`config.mk`:
```
export PLATFORM = ihp-sg13g2
export DESIGN_NAME = program_loader
export DESIGN_NICKNAME = d
export VERILOG_FILES = /design/src/rtl/program_loader.sv
export SDC_FILE = /design/constraint.sdc
export NUM_CORES = 1
export LEC_CHECK = 0
export BUFFER_PORTS_ARGS = -buffer_cell sg13g2_buf_2
export CAP_MARGIN = 10
export CORE_UTILIZATION = 54
export DETAILED_ROUTE_END_ITERATION = 6
export HOLD_SLACK_MARGIN = 0.1
export PLACE_DENSITY = 0.83
export SYNTH_ARGS = -nofsm -noshare
export SYNTH_HDL_FRONTEND = slang
export SYNTH_SLANG_ARGS = --single-unit
```
`constraint.sdc`:
```
create_clock -name clk -period 2 [get_ports clk]
set_input_delay 0.4 -clock clk [delete_from_list [all_inputs] [get_ports clk]]
set_output_delay 0.4 -clock clk [all_outputs]
set_load 0.005 [all_outputs]
```
`src/rtl/program_loader.sv`:
```
// Packs decoded instruction fields into 16-bit words and writes them to consecutive program-memory addresses.
// Latency: 1 cycle from handshake to mem_we. Throughput: 1 word per 2 cycles. in_ready is low except in ACCEPT.
module program_loader #(
    parameter int DEPTH = 8,
    parameter int AW    = 3
) (
    input  logic          clk,
    input  logic          rst,
    input  logic          load_start,
    input  logic          in_valid,
    output logic          in_ready,
    input  logic          in_last,
    input  logic [1:0]    cond,
    input  logic [3:0]    op,
    input  logic [2:0]    destreg_sel,
    input  logic [2:0]    srcreg1_sel,
    input  logic [2:0]    srcreg2_sel,
    input  logic [3:0]    shift,
    output logic          mem_we,
    output logic [AW-1:0] mem_addr,
    output logic [15:0]   mem_wdata,
    output logic          load_done,
    output logic [AW:0]   word_count,
    output logic          enc_err
);

    localparam logic [1:0] S_IDLE   = 2'd0;
    localparam logic [1:0] S_ACCEPT = 2'd1;
    localparam logic [1:0] S_WRITE  = 2'd2;
    localparam logic [1:0] S_DONE   = 2'd3;

    localparam logic [AW-1:0] PTR_MAX = AW'(DEPTH - 1);

    logic [1:0]    state_q, state_d;
    logic [AW-1:0] ptr_q, ptr_d;
    logic [AW:0]   cnt_q, cnt_d;
    logic          err_q, err_d;
    logic          last_q, last_d;
    logic [15:0]   word_q, word_d;

    logic          shift_form;
    logic [3:0]    operand;
    logic [15:0]   enc_word;
    logic          hs;

    assign shift_form = (op[3:2] == 2'b11);
    assign operand    = shift_form ? shift : {1'b0, srcreg2_sel};
    assign enc_word   = {cond, op, destreg_sel, srcreg1_sel, operand};

    // Gating with rst keeps a write from landing on the same edge that resets the FSM.
    assign in_ready   = (state_q == S_ACCEPT) && rst;
    assign mem_we     = (state_q == S_WRITE) && rst;
    assign hs         = in_valid && in_ready;

    assign mem_addr   = ptr_q;
    assign mem_wdata  = word_q;
    assign load_done  = (state_q == S_DONE);
    assign word_count = cnt_q;
    assign enc_err    = err_q;

    always_comb begin
        state_d = state_q;
        ptr_d   = ptr_q;
        cnt_d   = cnt_q;
        err_d   = err_q;
        last_d  = last_q;
        word_d  = word_q;
        case (state_q)
            S_IDLE, S_DONE: begin
                if (load_start) begin
                    state_d = S_ACCEPT;
                    ptr_d   = '0;
                    cnt_d   = '0;
                    err_d   = 1'b0;
                end
            end
            S_ACCEPT: begin
                if (hs) begin
                    word_d  = enc_word;
                    last_d  = in_last || (ptr_q == PTR_MAX);
                    state_d = S_WRITE;
                    if (!shift_form && (shift != 4'd0)) begin
                        err_d = 1'b1;
                    end
                end
            end
            S_WRITE: begin
                cnt_d = cnt_q + 1'b1;
                // Pointer saturates at the top address instead of wrapping.
                if (ptr_q != PTR_MAX) begin
                    ptr_d = ptr_q + 1'b1;
                end
                state_d = last_q ? S_DONE : S_ACCEPT;
            end
            default: state_d = S_IDLE;
        endcase
    end

    always_ff @(posedge clk) begin
        if (!rst) begin
            state_q <= S_IDLE;
            ptr_q   <= '0;
            cnt_q   <= '0;
            err_q   <= 1'b0;
            last_q  <= 1'b0;
            word_q  <= '0;
        end else begin
            state_q <= state_d;
            ptr_q   <= ptr_d;
            cnt_q   <= cnt_d;
            err_q   <= err_d;
            last_q  <= last_d;
            word_q  <= word_d;
        end
    end

endmodule

```
Word-level counts from Yosys, hierarchy flattened
Cells that the tools add are included.
{"block": "op_classes", "n_addsub": 2, "n_eq_ne": 10, "mux": 14, "reduce_logical": 16}
{"cell": "4-bit two-way mux", "count": 2}
{"cell": "4-bit case mux with 2 select lines", "count": 1}
{"cell": "2-bit equality test (second input constant)", "count": 3}
{"cell": "2-bit two-way mux", "count": 3}
{"cell": "3-bit two-way mux", "count": 2}
{"cell": "2-bit case mux with 3 select lines", "count": 1}
{"cell": "3-bit case mux with 2 select lines", "count": 1}
{"cell": "2-bit AND reduction", "count": 3}
{"cell": "4-bit by 1-bit adder with 4-bit output (second input constant)", "count": 1}
{"cell": "1-bit logical AND", "count": 4}
{"cell": "2-bit by 1-bit inequality test with 1-bit output (second input constant)", "count": 2}
{"cell": "2-bit inequality test (second input constant)", "count": 2}
{"cell": "4-bit AND reduction", "count": 1}
{"cell": "2-bit nonzero test", "count": 2}
{"cell": "4-bit nonzero test", "count": 1}
{"cell": "3-bit by 1-bit adder with 3-bit output (second input constant)", "count": 1}
{"cell": "3-bit equality test (second input constant)", "count": 1}
{"cell": "1-bit two-way mux", "count": 3}
{"cell": "3-bit inequality test (second input constant)", "count": 1}
{"cell": "3-bit AND reduction", "count": 1}
{"cell": "2-bit by 1-bit equality test with 1-bit output (second input constant)", "count": 1}
{"cell": "2-bit logical NOT", "count": 1}
{"cell": "1-bit case mux with 2 select lines", "count": 1}
{"cell": "2-bit OR reduction", "count": 1}
{"cell": "other kinds (2)", "count": 2}
{"block": "word_totals", "ff_bits": 27, "inputBits": 24, "output_inout_bits": 27, "wordCells": 48}

Logic depth before layout (Yosys ltp)
Gate-level depths: netlist of run 1.
{"block": "logic_depth", "word_depth": 6, "depth_mapped": 6, "mapped_depth_nobuf": 4}

Worst setup path after synthesis of run 1
Ideal clock, no wire load.
{"block": "synth_path", "path_kind": "input -> output", "start": "in rst", "end": "out mem_we", "arrival_ns": 0.823, "required_ns": 1.600, "slack_ns": 0.777, "cell_stages": 4, "path_buffers": 2, "path_cell_list": "buf_1 inv_1 buf_1 nor2_1"}
{"block": "synth_between", "elab_chain_len": 1}
{"item": "start, declared", "line_no": "8", "source": "input logic rst,"}
{"item": "1-bit logical AND", "line_no": "52", "source": "assign mem_we = (state_q == S_WRITE) && rst;"}
{"item": "end, declared", "line_no": "19", "source": "output logic mem_we,"}
Every way passes these cells.

Worst setup path in the final report of run 1
{"block": "layout_path", "start": "reg state_q[0]", "end": "reg word_q[5] (netlist: mem_wdata[5])"}
{"block": "layout_between", "elab_chain_len": 4}
{"item": "start, declared", "line_no": "34", "source": "logic [1:0] state_q, state_d;"}
{"item": "start signal, assigned", "line_no": "108", "source": "state_q <= state_d;"}
{"item": "2-bit by 1-bit equality test with 1-bit output (*)", "line_no": "51, 68"}
{"item": "1-bit logical AND", "line_no": "51", "source": "assign in_ready = (state_q == S_ACCEPT) && rst;"}
{"item": "1-bit logical AND", "line_no": "53", "source": "assign hs = in_valid && in_ready;"}
{"item": "2-bit AND reduction (no line) (*)"}
{"item": "end signal, assigned", "line_no": "113", "source": "word_q <= word_d;"}
{"item": "end, declared", "line_no": "39", "source": "logic [15:0] word_q, word_d;"}
Mark *: on every way between the ends. The rest lies on a longest branch, timed or not.
A chain may end at the register's enable or synchronous reset.

==> results of run 1 <==
sequential cells by signal (all words and copies together) (netlist names):
signal / cells
word_count: 4
mem_wdata: 16
last_q: 1
state_q: 2
mem_addr: 3
enc_err: 1
worst max-delay path by stage:
stage	endpoint	slack, ns	cells after the start	from
floorplan	mem_we	0.78	4	rst
global placement	mem_we	0.81	4	rst
detailed placement	mem_wdata[5]$_SDFFE_PN0P_	0.73	6	rst
CTS	mem_wdata[5]$_SDFFE_PN0P_	0.73	6	state_q[0]$_SDFFE_PN0P_
global route	mem_wdata[5]$_SDFFE_PN0P_	0.60	6	state_q[0]$_SDFFE_PN0P_
finish	mem_wdata[5]$_SDFFE_PN0P_	0.74	6	state_q[0]$_SDFFE_PN0P_
power by group through the flow:
stage / registers (mW) / clock network (mW) / logic [mW]
detailed placement: 0.773 / 0 / 0.0857
finish: 0.757 / 0.157 / 0.0860
global placement: 0.772 / 0 / 0.0823
floorplan: 0.771 / 0 / 0.0510
global route: 0.757 / 0.178 / 0.0961
CTS: 0.757 / 0.159 / 0.0858
cells in the final DEF, fill, tap and decap left out, types with 6 or more instances in the layout:
cell type  instances
tiehi             27
nand2b_1          10
nor2_1             7
a21oi_1           11
buf_1              8
buf_2             55
inv_1              6
o21ai_1           20
dfrbpq_1          27
nand2_1           30
layout make-up:
cell class	count	share of cell area, %
clock inverters	1	0.1785
repair buffers	58	16.78
clock buffers	5	1.487
flip-flops and latches	27	43.37
inverters	5	0.8923
tie cells	27	6.425
multi-input cells	103	30.87
stage by stage:
| stage | total power [mW] | utilization, % |
|---|---|---|
| floorplan | 0.8219 | - |
| global placement | 0.8538 | 69.95 |
| detailed placement | 0.8583 | 69.95 |
| CTS | 1.002 | 71.14 |
| global route | 1.031 | 71.14 |
| finish | 0.9999 | 71.14 |
kinds of logic after synthesis:
family	Yosys count	synth area share, %
buffers and inverters	12	6.428
other	1	0.2990
muxes	3	2.242
and+or+nand+nor	63	21.90
DFF	27	54.49
AOI/OAI and AO/OA	37	14.64
routing by layer:
| metal | GRT usage (%) | share of wire, % | wire [um] | up-vias |
|---|---|---|---|---|
| Metal2 | 18.80 | 58 | 2835 | 485 |
| Metal4 | 0.09376 | 1.4 | 71 | 0 |
| Metal3 | 9.455 | 41 | 1994 | 19 |
| Metal5 | 0 | 0 | 0 | - |
| Metal1 | - | - | - | 641 |
critical path: stages, from the launching register on:
cell and delay [ns]:
dfrbpq_1 0.27, nor2b_2 0.19, and3_1 0.19, buf_1 0.17, buf_1 0.17, nand2_1 0.09
o21ai_1 0.05
==> flow_summary.ini, run 1 <==
[worst_setup_path]
end_kind = flip-flop
arrival_ns = 1.34
required_ns = 2.08
ff2ff_setup_slack_ns = 0.74
r2r-start = state_q[0]$_SDFFE_PN0P_
worst-path-max-fanout = 8
timing.rr.end = mem_wdata[5]$_SDFFE_PN0P_
cp-start-kind = flip-flop
ff2ff_path_depth = 6
critical_path_class = reg -> reg

[floorplanning]
die_w_um = 102.1
taps = 0
start_util_pct = 56.62
io_pins = 51
die_h_um = 102.1
row_count = 17
die_area_um2 = 10410
coreArea_um2 = 4287

[global_route]
grt_usage_pct = 6.752
first_global_vias = 1217
antenna_found_initial = 0
overflow = 0
grt_pass1_wl_mm = 7.689
grt_max_degree = 9

[hold_path]
hold_class = reg -> reg
hold_path.startpoint = word_count[3]$_SDFFE_PN0P_
min_to = word_count[3]$_SDFFE_PN0P_
hold_depth = 1

[sta]
drv_fanout = 0
fin_crit_ns = 1.263
slew_headroom_pct = 89.14
setup_viol = 0
setup_slack_ns = 0.7366
rsz0062_at_grt = false
holdWs_ns = 0.3007
maxSlewViolCount = 0
skew_ns = 0.004780
min_period_over_period_pct = 63.17
worst_pin_slew_ns = 0.2724
fin_setup_tns_ns = 0
clock.fmax_mhz = 791.5
hold_violations = 0

[run]
drv_cap = 0

[final_layout]
multiInputGateArea_um2 = 941.7
nets = 251
nFillCells = 207
layout-drive-gt1-share_pct = 25.22
diodes = 0
syn_to_final_growth_pct = 25.64
ff_latch_area_um2 = 1323
fin_area_um2 = 3050
finalNonFillerCells = 226

[synthesis]
ys_ff_latch = 27
synthTopCellsByArea = dfrbpq_1 54%, nand2_1 9.0%, o21ai_1 7.5%, a21oi_1 4.1%, nand2b_1 3.7%
mappedNetlistArea_um2 = 2428
synth_cells = 143
synth_most_common_cell = nand2_1
yosysUniqueCellTypes = 26
synth_common_cells = 30 x nand2_1, 27 x dfrbpq_1, 20 x o21ai_1, 11 x a21oi_1, 10 x nand2b_1
yosysTopAreaCell = dfrbpq_1
avgSynthCellArea_um2 = 16.98
ys.flop_type = dfrbpq_1
synth_top_area_share_pct = 54.49
ys_seq_area_share_pct = 54.49
yosys_warnings = 1

[pwr]
power.density_nw_per_um2 = 327.8
p_leak_nw = 92.88
p_sw_share_pct = 15.95
p_comb_share_pct = 8.6
power.switching_mw = 0.1595
internal-power_mw = 0.8403
pwr-share-clk_pct = 15.7
irDropWorstVdd_v = 0.007215
seq_power_share_pct = 75.7

[routing]
drcViolationCount = 0
drt_pre_antenna_iters = 4
drtAntennaViolNets = 0
vias = 1145
wirelength_mm = 4.902
drt_iter0_drc = 61
wire_per_inst_um = 21.69
via_per_inst = 5.066

[clocking]
cts.sinks = 27
cts_buffers = 5
clk_pin_slew_ns = 0.07
cts_resized = 0
insertion_delay_ns = 0.21
cts_tree = done
htree_levels = 2
cts_setup_buffers = 0
cts-root-buf = buf_2
cts_hold_buffers = 0
clock_path_buffers = 2

[place]
hpwl_mm = 4.102
pre_cts_ws_ns = 0.7280
placed_cells = 220
placed_area_um2 = 2999
place.gp.congestion = 0.5392
io_buffers = 50

[status]
outcome = complete, no violations
Power figures use the tool's default switching activity.
==> run 2: changes to the inputs <==
--- a/config.mk
+++ b/config.mk
@@ -7,10 +7,10 @@
 export LEC_CHECK = 0
 export BUFFER_PORTS_ARGS = -buffer_cell sg13g2_buf_2
 export CAP_MARGIN = 10
-export CORE_UTILIZATION = 54
+export CORE_UTILIZATION = 45
 export DETAILED_ROUTE_END_ITERATION = 6
 export HOLD_SLACK_MARGIN = 0.1
-export PLACE_DENSITY = 0.83
+export PLACE_DENSITY = 0.73
 export SYNTH_ARGS = -nofsm -noshare
 export SYNTH_HDL_FRONTEND = slang
 export SYNTH_SLANG_ARGS = --single-unit
==> constraint.sdc (replaced) <==
create_clock -name clk -period 1.15 [get_ports clk]
set_input_delay 0.23 -clock clk [delete_from_list [all_inputs] [get_ports clk]]
set_output_delay 0.23 -clock clk [all_outputs]
set_load 0.005 [all_outputs]
==> flow_summary.ini, run 2 (synthesized netlist as in run 1, its figures left out) <==
[clocking]
cts-root-buf = buf_4
cts.sinks = 27
htree_levels = 2
cts_tree = done
cts_buffers = 5
clock_path_buffers = 2
cts_hold_buffers = 0
clk_pin_slew_ns = 0.05
insertion_delay_ns = 0.20

[worst_setup_path]
ff2ff_path_depth = 6
worst-path-max-fanout = 7
end_kind = output port
arrival_ns = 0.86
path_cells = buf_1, nand2b_2, nor2_1, buf_2
endpoint = mem_we
required_ns = 0.92
cp_slowest_cell = dfrbpq_1
r2r-start = state_q[1]$_SDFFE_PN0P_
cp-startpoint = state_q[0]$_SDFFE_PN0P_
crit_path_max_incr_delay_ns = 0.18
cp-start-kind = flip-flop
timing.rr.end = mem_wdata[10]$_SDFFE_PN0P_
critical_path_class = reg -> out
ff2ff_setup_slack_ns = 0.06

[pwr]
power.density_nw_per_um2 = 589.7
p_comb_share_pct = 8.8
power.switching_mw = 0.2969
internal-power_mw = 1.550
p_sw_share_pct = 16.08
p_leak_nw = 148.0
seq_power_share_pct = 71.6
irDropWorstVdd_v = 0.009640
pwr-share-clk_pct = 19.6

[sta]
fin_crit_ns = 1.090
worst_pin_slew_ns = 0.2956
min_period_over_period_pct = 94.81
hold_violations = 0
maxSlewViolCount = 0
slew_headroom_pct = 88.21
skew_ns = 0.003831
drv_fanout = 0
setup_viol = 0
clock.fmax_mhz = 917.1
fin_setup_tns_ns = 0

[status]
outcome = complete, no violations

[floorplanning]
taps = 0
die_w_um = 108.5
io_pins = 51
die_h_um = 108.5
start_util_pct = 46.33
die_area_um2 = 11760
coreArea_um2 = 5240
row_count = 19

[final_layout]
nets = 255
largest_register_ffs = 16
final_cell_mix = 52 x buf_2, 30 x nand2_1, 27 x dfrbpq_1, 27 x tiehi, 20 x o21ai_1
layout-drive-gt1-share_pct = 26.52
syn_to_final_growth_pct = 29.00
layout_commonest_cell = buf_2
diodes = 0
final_core_util_pct = 59.76

[global_route]
antenna_found_initial = 0
grt_pass1_wl_mm = 7.891
first_global_vias = 1246
grt_max_degree = 9
grt_usage_pct = 6.142
overflow = 0

[run]
drv_cap = 0

[place]
io_buffers = 50
place.gp.congestion = 0.5248
hpwl_mm = 4.141

[hold_path]
hold_class = in -> reg

[routing]
drt_pre_antenna_iters = 4
drcViolationCount = 0
vias = 1199
wl_metal4_um = 77
drt-metal2-wl_mm = 2.858
wl_metal3_mm = 2.207
wire_per_inst_um = 22.37
drtAntennaViolNets = 0
drt_iter0_drc = 50
wirelength_mm = 5.144
via_per_inst = 5.213
==> run 2: routing by layer <==
layer | global-route usage [%] | vias up | part of all wire, %
Metal4 | 0 | 0 | 1.5
Metal5 | 0 | - | 0
Metal3 | 8.868 | 16 | 43
Metal2 | 16.79 | 530 | 56
Metal1 | - | 653 | -
==> run 2: critical path, delay by kind of cell (launching register included) <==
family	cells	cell delay [ns]
buf+inv	2	0.22
flops	1	0.18
simple gates	2	0.26
==> run 2: worst min path at each step <==
stage                                 end                  startpoint  cells past startpoint
4_1_cts         mem_wdata[4]$_SDFFE_PN0P_              srcreg1_sel[0]                      3
2_1_floorplan  word_count[3]$_SDFFE_PN0P_  word_count[3]$_SDFFE_PN0P_                      1
3_3_place_gp   word_count[3]$_SDFFE_PN0P_  word_count[3]$_SDFFE_PN0P_                      1
6_report        mem_wdata[4]$_SDFFE_PN0P_              srcreg1_sel[0]                      3
3_5_place_dp   word_count[3]$_SDFFE_PN0P_  word_count[3]$_SDFFE_PN0P_                      1
5_1_grt         mem_wdata[4]$_SDFFE_PN0P_              srcreg1_sel[0]                      3
==> run 2: what timing repair did <==
| item | CTS | global route |
|---|---|---|
| resized for setup | 0 | 1 |
| setup endpoints to repair | 0 | 1 |
| setup buffers | 0 | 2 |
==> run 2: area by class of cell <==
cell class                 count  area, um2
inverter                       5      27.22
multi-input combinational    103      947.1
sequential                    27       1323
tie                           27      196.0
fill                         289       2108
clock buffer                   5      72.58
timing repair buffer          62      560.7
clock inverter                 1      5.443
==> run 2: power groups by stage <==
stage,sequential (mW),clock [mW],combinational [mW]
final,1.32,0.361,0.162
after global routing,1.32,0.402,0.179
after CTS,1.32,0.369,0.158
after detailed placement,1.34,0,0.158
after global placement,1.34,0,0.153
after floorplan,1.34,0,0.0887
==> run 2: metrics by stage <==
stage                     hold WS, ns  instance area, um2  setup WS (ns)  cells  power (mW)
final                          0.1860                3132        0.05965    230       1.847
after global routing           0.1779                3132      -0.005093    230       1.906
after CTS                      0.1823                3112        0.03246    228       1.851
after detailed placement       0.2776                3034         0.1112    222       1.499
after global placement         0.2809                3034         0.1531    222       1.492
after floorplan                0.2713                2616         0.1964    169       1.429
==> run 3: changes to the inputs <==
==> config.mk (replaced) <==
export PLATFORM = ihp-sg13g2
export DESIGN_NAME = program_loader
export DESIGN_NICKNAME = d
export VERILOG_FILES = /design/src/rtl/program_loader.sv
export SDC_FILE = /design/constraint.sdc
export NUM_CORES = 1
export LEC_CHECK = 0
export CAP_MARGIN = 10
export CORE_UTILIZATION = 54
export DETAILED_ROUTE_END_ITERATION = 6
export DONT_BUFFER_PORTS = 1
export HOLD_SLACK_MARGIN = 0.1
export PLACE_DENSITY = 0.72
export SYNTH_ARGS = -nofsm -noshare
export SYNTH_HDL_FRONTEND = slang
export SYNTH_SLANG_ARGS = --single-unit
==> flow_summary.ini, run 3 (synthesized netlist as in run 1, its figures left out) <==
[final_layout]
nets = 207
diodes = 0
final_cell_mix = 30 x nand2_1, 27 x dfrbpq_1, 27 x tiehi
final_core_util_pct = 63.06
layout_commonest_cell = nand2_1
largest_register_ffs = 16
layout-drive-gt1-share_pct = 6.044
finalNonFillerCells = 182
syn_to_final_growth_pct = 11.36
fin_area_um2 = 2703

[worst_setup_path]
end_kind = flip-flop
ff2ff_setup_slack_ns = 0.11
cp-startpoint = state_q[1]$_SDFFE_PN0P_
arrival_ns = 1.12
ff2ff_path_depth = 6
r2r-start = state_q[1]$_SDFFE_PN0P_
timing.rr.end = mem_wdata[5]$_SDFFE_PN0P_
required_ns = 1.23
critical_path_class = reg -> reg
worst-path-max-fanout = 8
cp-start-kind = flip-flop

[floorplanning]
die_h_um = 102.1
coreArea_um2 = 4287
row_count = 17
die_area_um2 = 10410
io_pins = 51
taps = 0
die_w_um = 102.1
start_util_pct = 56.62

[routing]
via_per_inst = 5.555
drtAntennaViolNets = 0
drt_pre_antenna_iters = 4
drt_iter0_drc = 46
drcViolationCount = 0
wirelength_mm = 4.367
vias = 1011
wire_per_inst_um = 23.99

[place]
hpwl_mm = 3.568
placed_cells = 170
placed_area_um2 = 2549
io_buffers = 0
place.gp.congestion = 0.5399
pre_cts_ws_ns = 0.1213

[clocking]
cts_setup_buffers = 0
cts-root-buf = buf_2
htree_levels = 2
cts_tree = done
clock_path_buffers = 2
cts_buffers = 5
insertion_delay_ns = 0.21
clk_pin_slew_ns = 0.08
cts.sinks = 27

[global_route]
first_global_vias = 1007
antenna_found_initial = 0
grt_usage_pct = 6.165
overflow = 0
grt_max_degree = 19
grt_pass1_wl_mm = 6.904

[hold_path]
hold_depth = 2
min_to = mem_wdata[10]$_SDFFE_PN0P_
hold_path.startpoint = op[0]
hold_class = in -> reg

[pwr]
irDropWorstVdd_v = 0.007391
power.density_nw_per_um2 = 628.3
p_leak_nw = 110.5

[sta]
maxSlewViolCount = 0
setup_viol = 0
hold_violations = 0
fin_crit_ns = 1.039
drv_fanout = 0
rsz0062_at_grt = false
slew_headroom_pct = 88.87
skew_ns = 0.009093
min_period_over_period_pct = 90.36
worst_pin_slew_ns = 0.2790
clock.fmax_mhz = 962.3
fin_setup_tns_ns = 0
setup_slack_ns = 0.1108

[status]
outcome = complete, no violations

[run]
drv_cap = 0
## run 3: cell types whose count changed in the layout (fill, tap and decap cells not counted)
cell,before,now
buf_1,9,6
buf_2,52,7
dlygate4sd3_1,0,6
and3_1,3,2
and3_2,0,1
buf_8,1,0
buf_4,5,0
## run 3: per-layer routing
metal   global-route usage, %  wire, um  vias up
Metal1                      -         -      555
Metal2                  15.99      2478      450
Metal3                  9.558      1875        6
Metal4                      0        13        0
Metal5                      0         0        -
## run 3: final cells by class
class                   count  area, um2
clock inverters             1      5.443
repair buffers             14      159.7
inverters                   5      27.22
flip-flops and latches     27       1323
fillers                   215       1584
multi-input cells         103      947.1
tie cells                  27      196.0
clock buffers               5      45.36
## run 3: worst max-delay path by stage
stage | to
floorplan | mem_wdata[3]$_SDFFE_PN0P_
global placement | mem_wdata[4]$_SDFFE_PN0P_
detailed placement | mem_wdata[5]$_SDFFE_PN0P_
CTS | mem_we
global route | mem_wdata[5]$_SDFFE_PN0P_
finish | mem_wdata[5]$_SDFFE_PN0P_
## run 3: critical path: stages (launching register included)
cell      delay, ns
dfrbpq_1       0.25
nor2b_2        0.11
and3_2         0.21
buf_2          0.12
buf_2          0.11
nand2_1        0.06
o21ai_1        0.04
## run 3: stage by stage
| stage | hold WS, ns | total power [mW] |
|---|---|---|
| finish | 0.1163 | 1.698 |
| global route | 0.1008 | 1.756 |
| CTS | 0.1069 | 1.697 |
| detailed placement | 0.3003 | 1.440 |
| global placement | 0.2909 | 1.435 |
| floorplan | 0.2713 | 1.429 |
## run 3: repair_timing
| item | in CTS | in global routing |
|---|---|---|
| setup endpoints to repair | 0 | 3 |
| hold buffers | 0 | 6 |
| hold endpoints to repair | 0 | 6 |
| gates resized for setup | 0 | 2 |
## run 3: where the power goes
part	switching, mW	internal, mW
sequential	0.0173	1.30
combinational	0.0583	0.0499
clock	0.183	0.0902
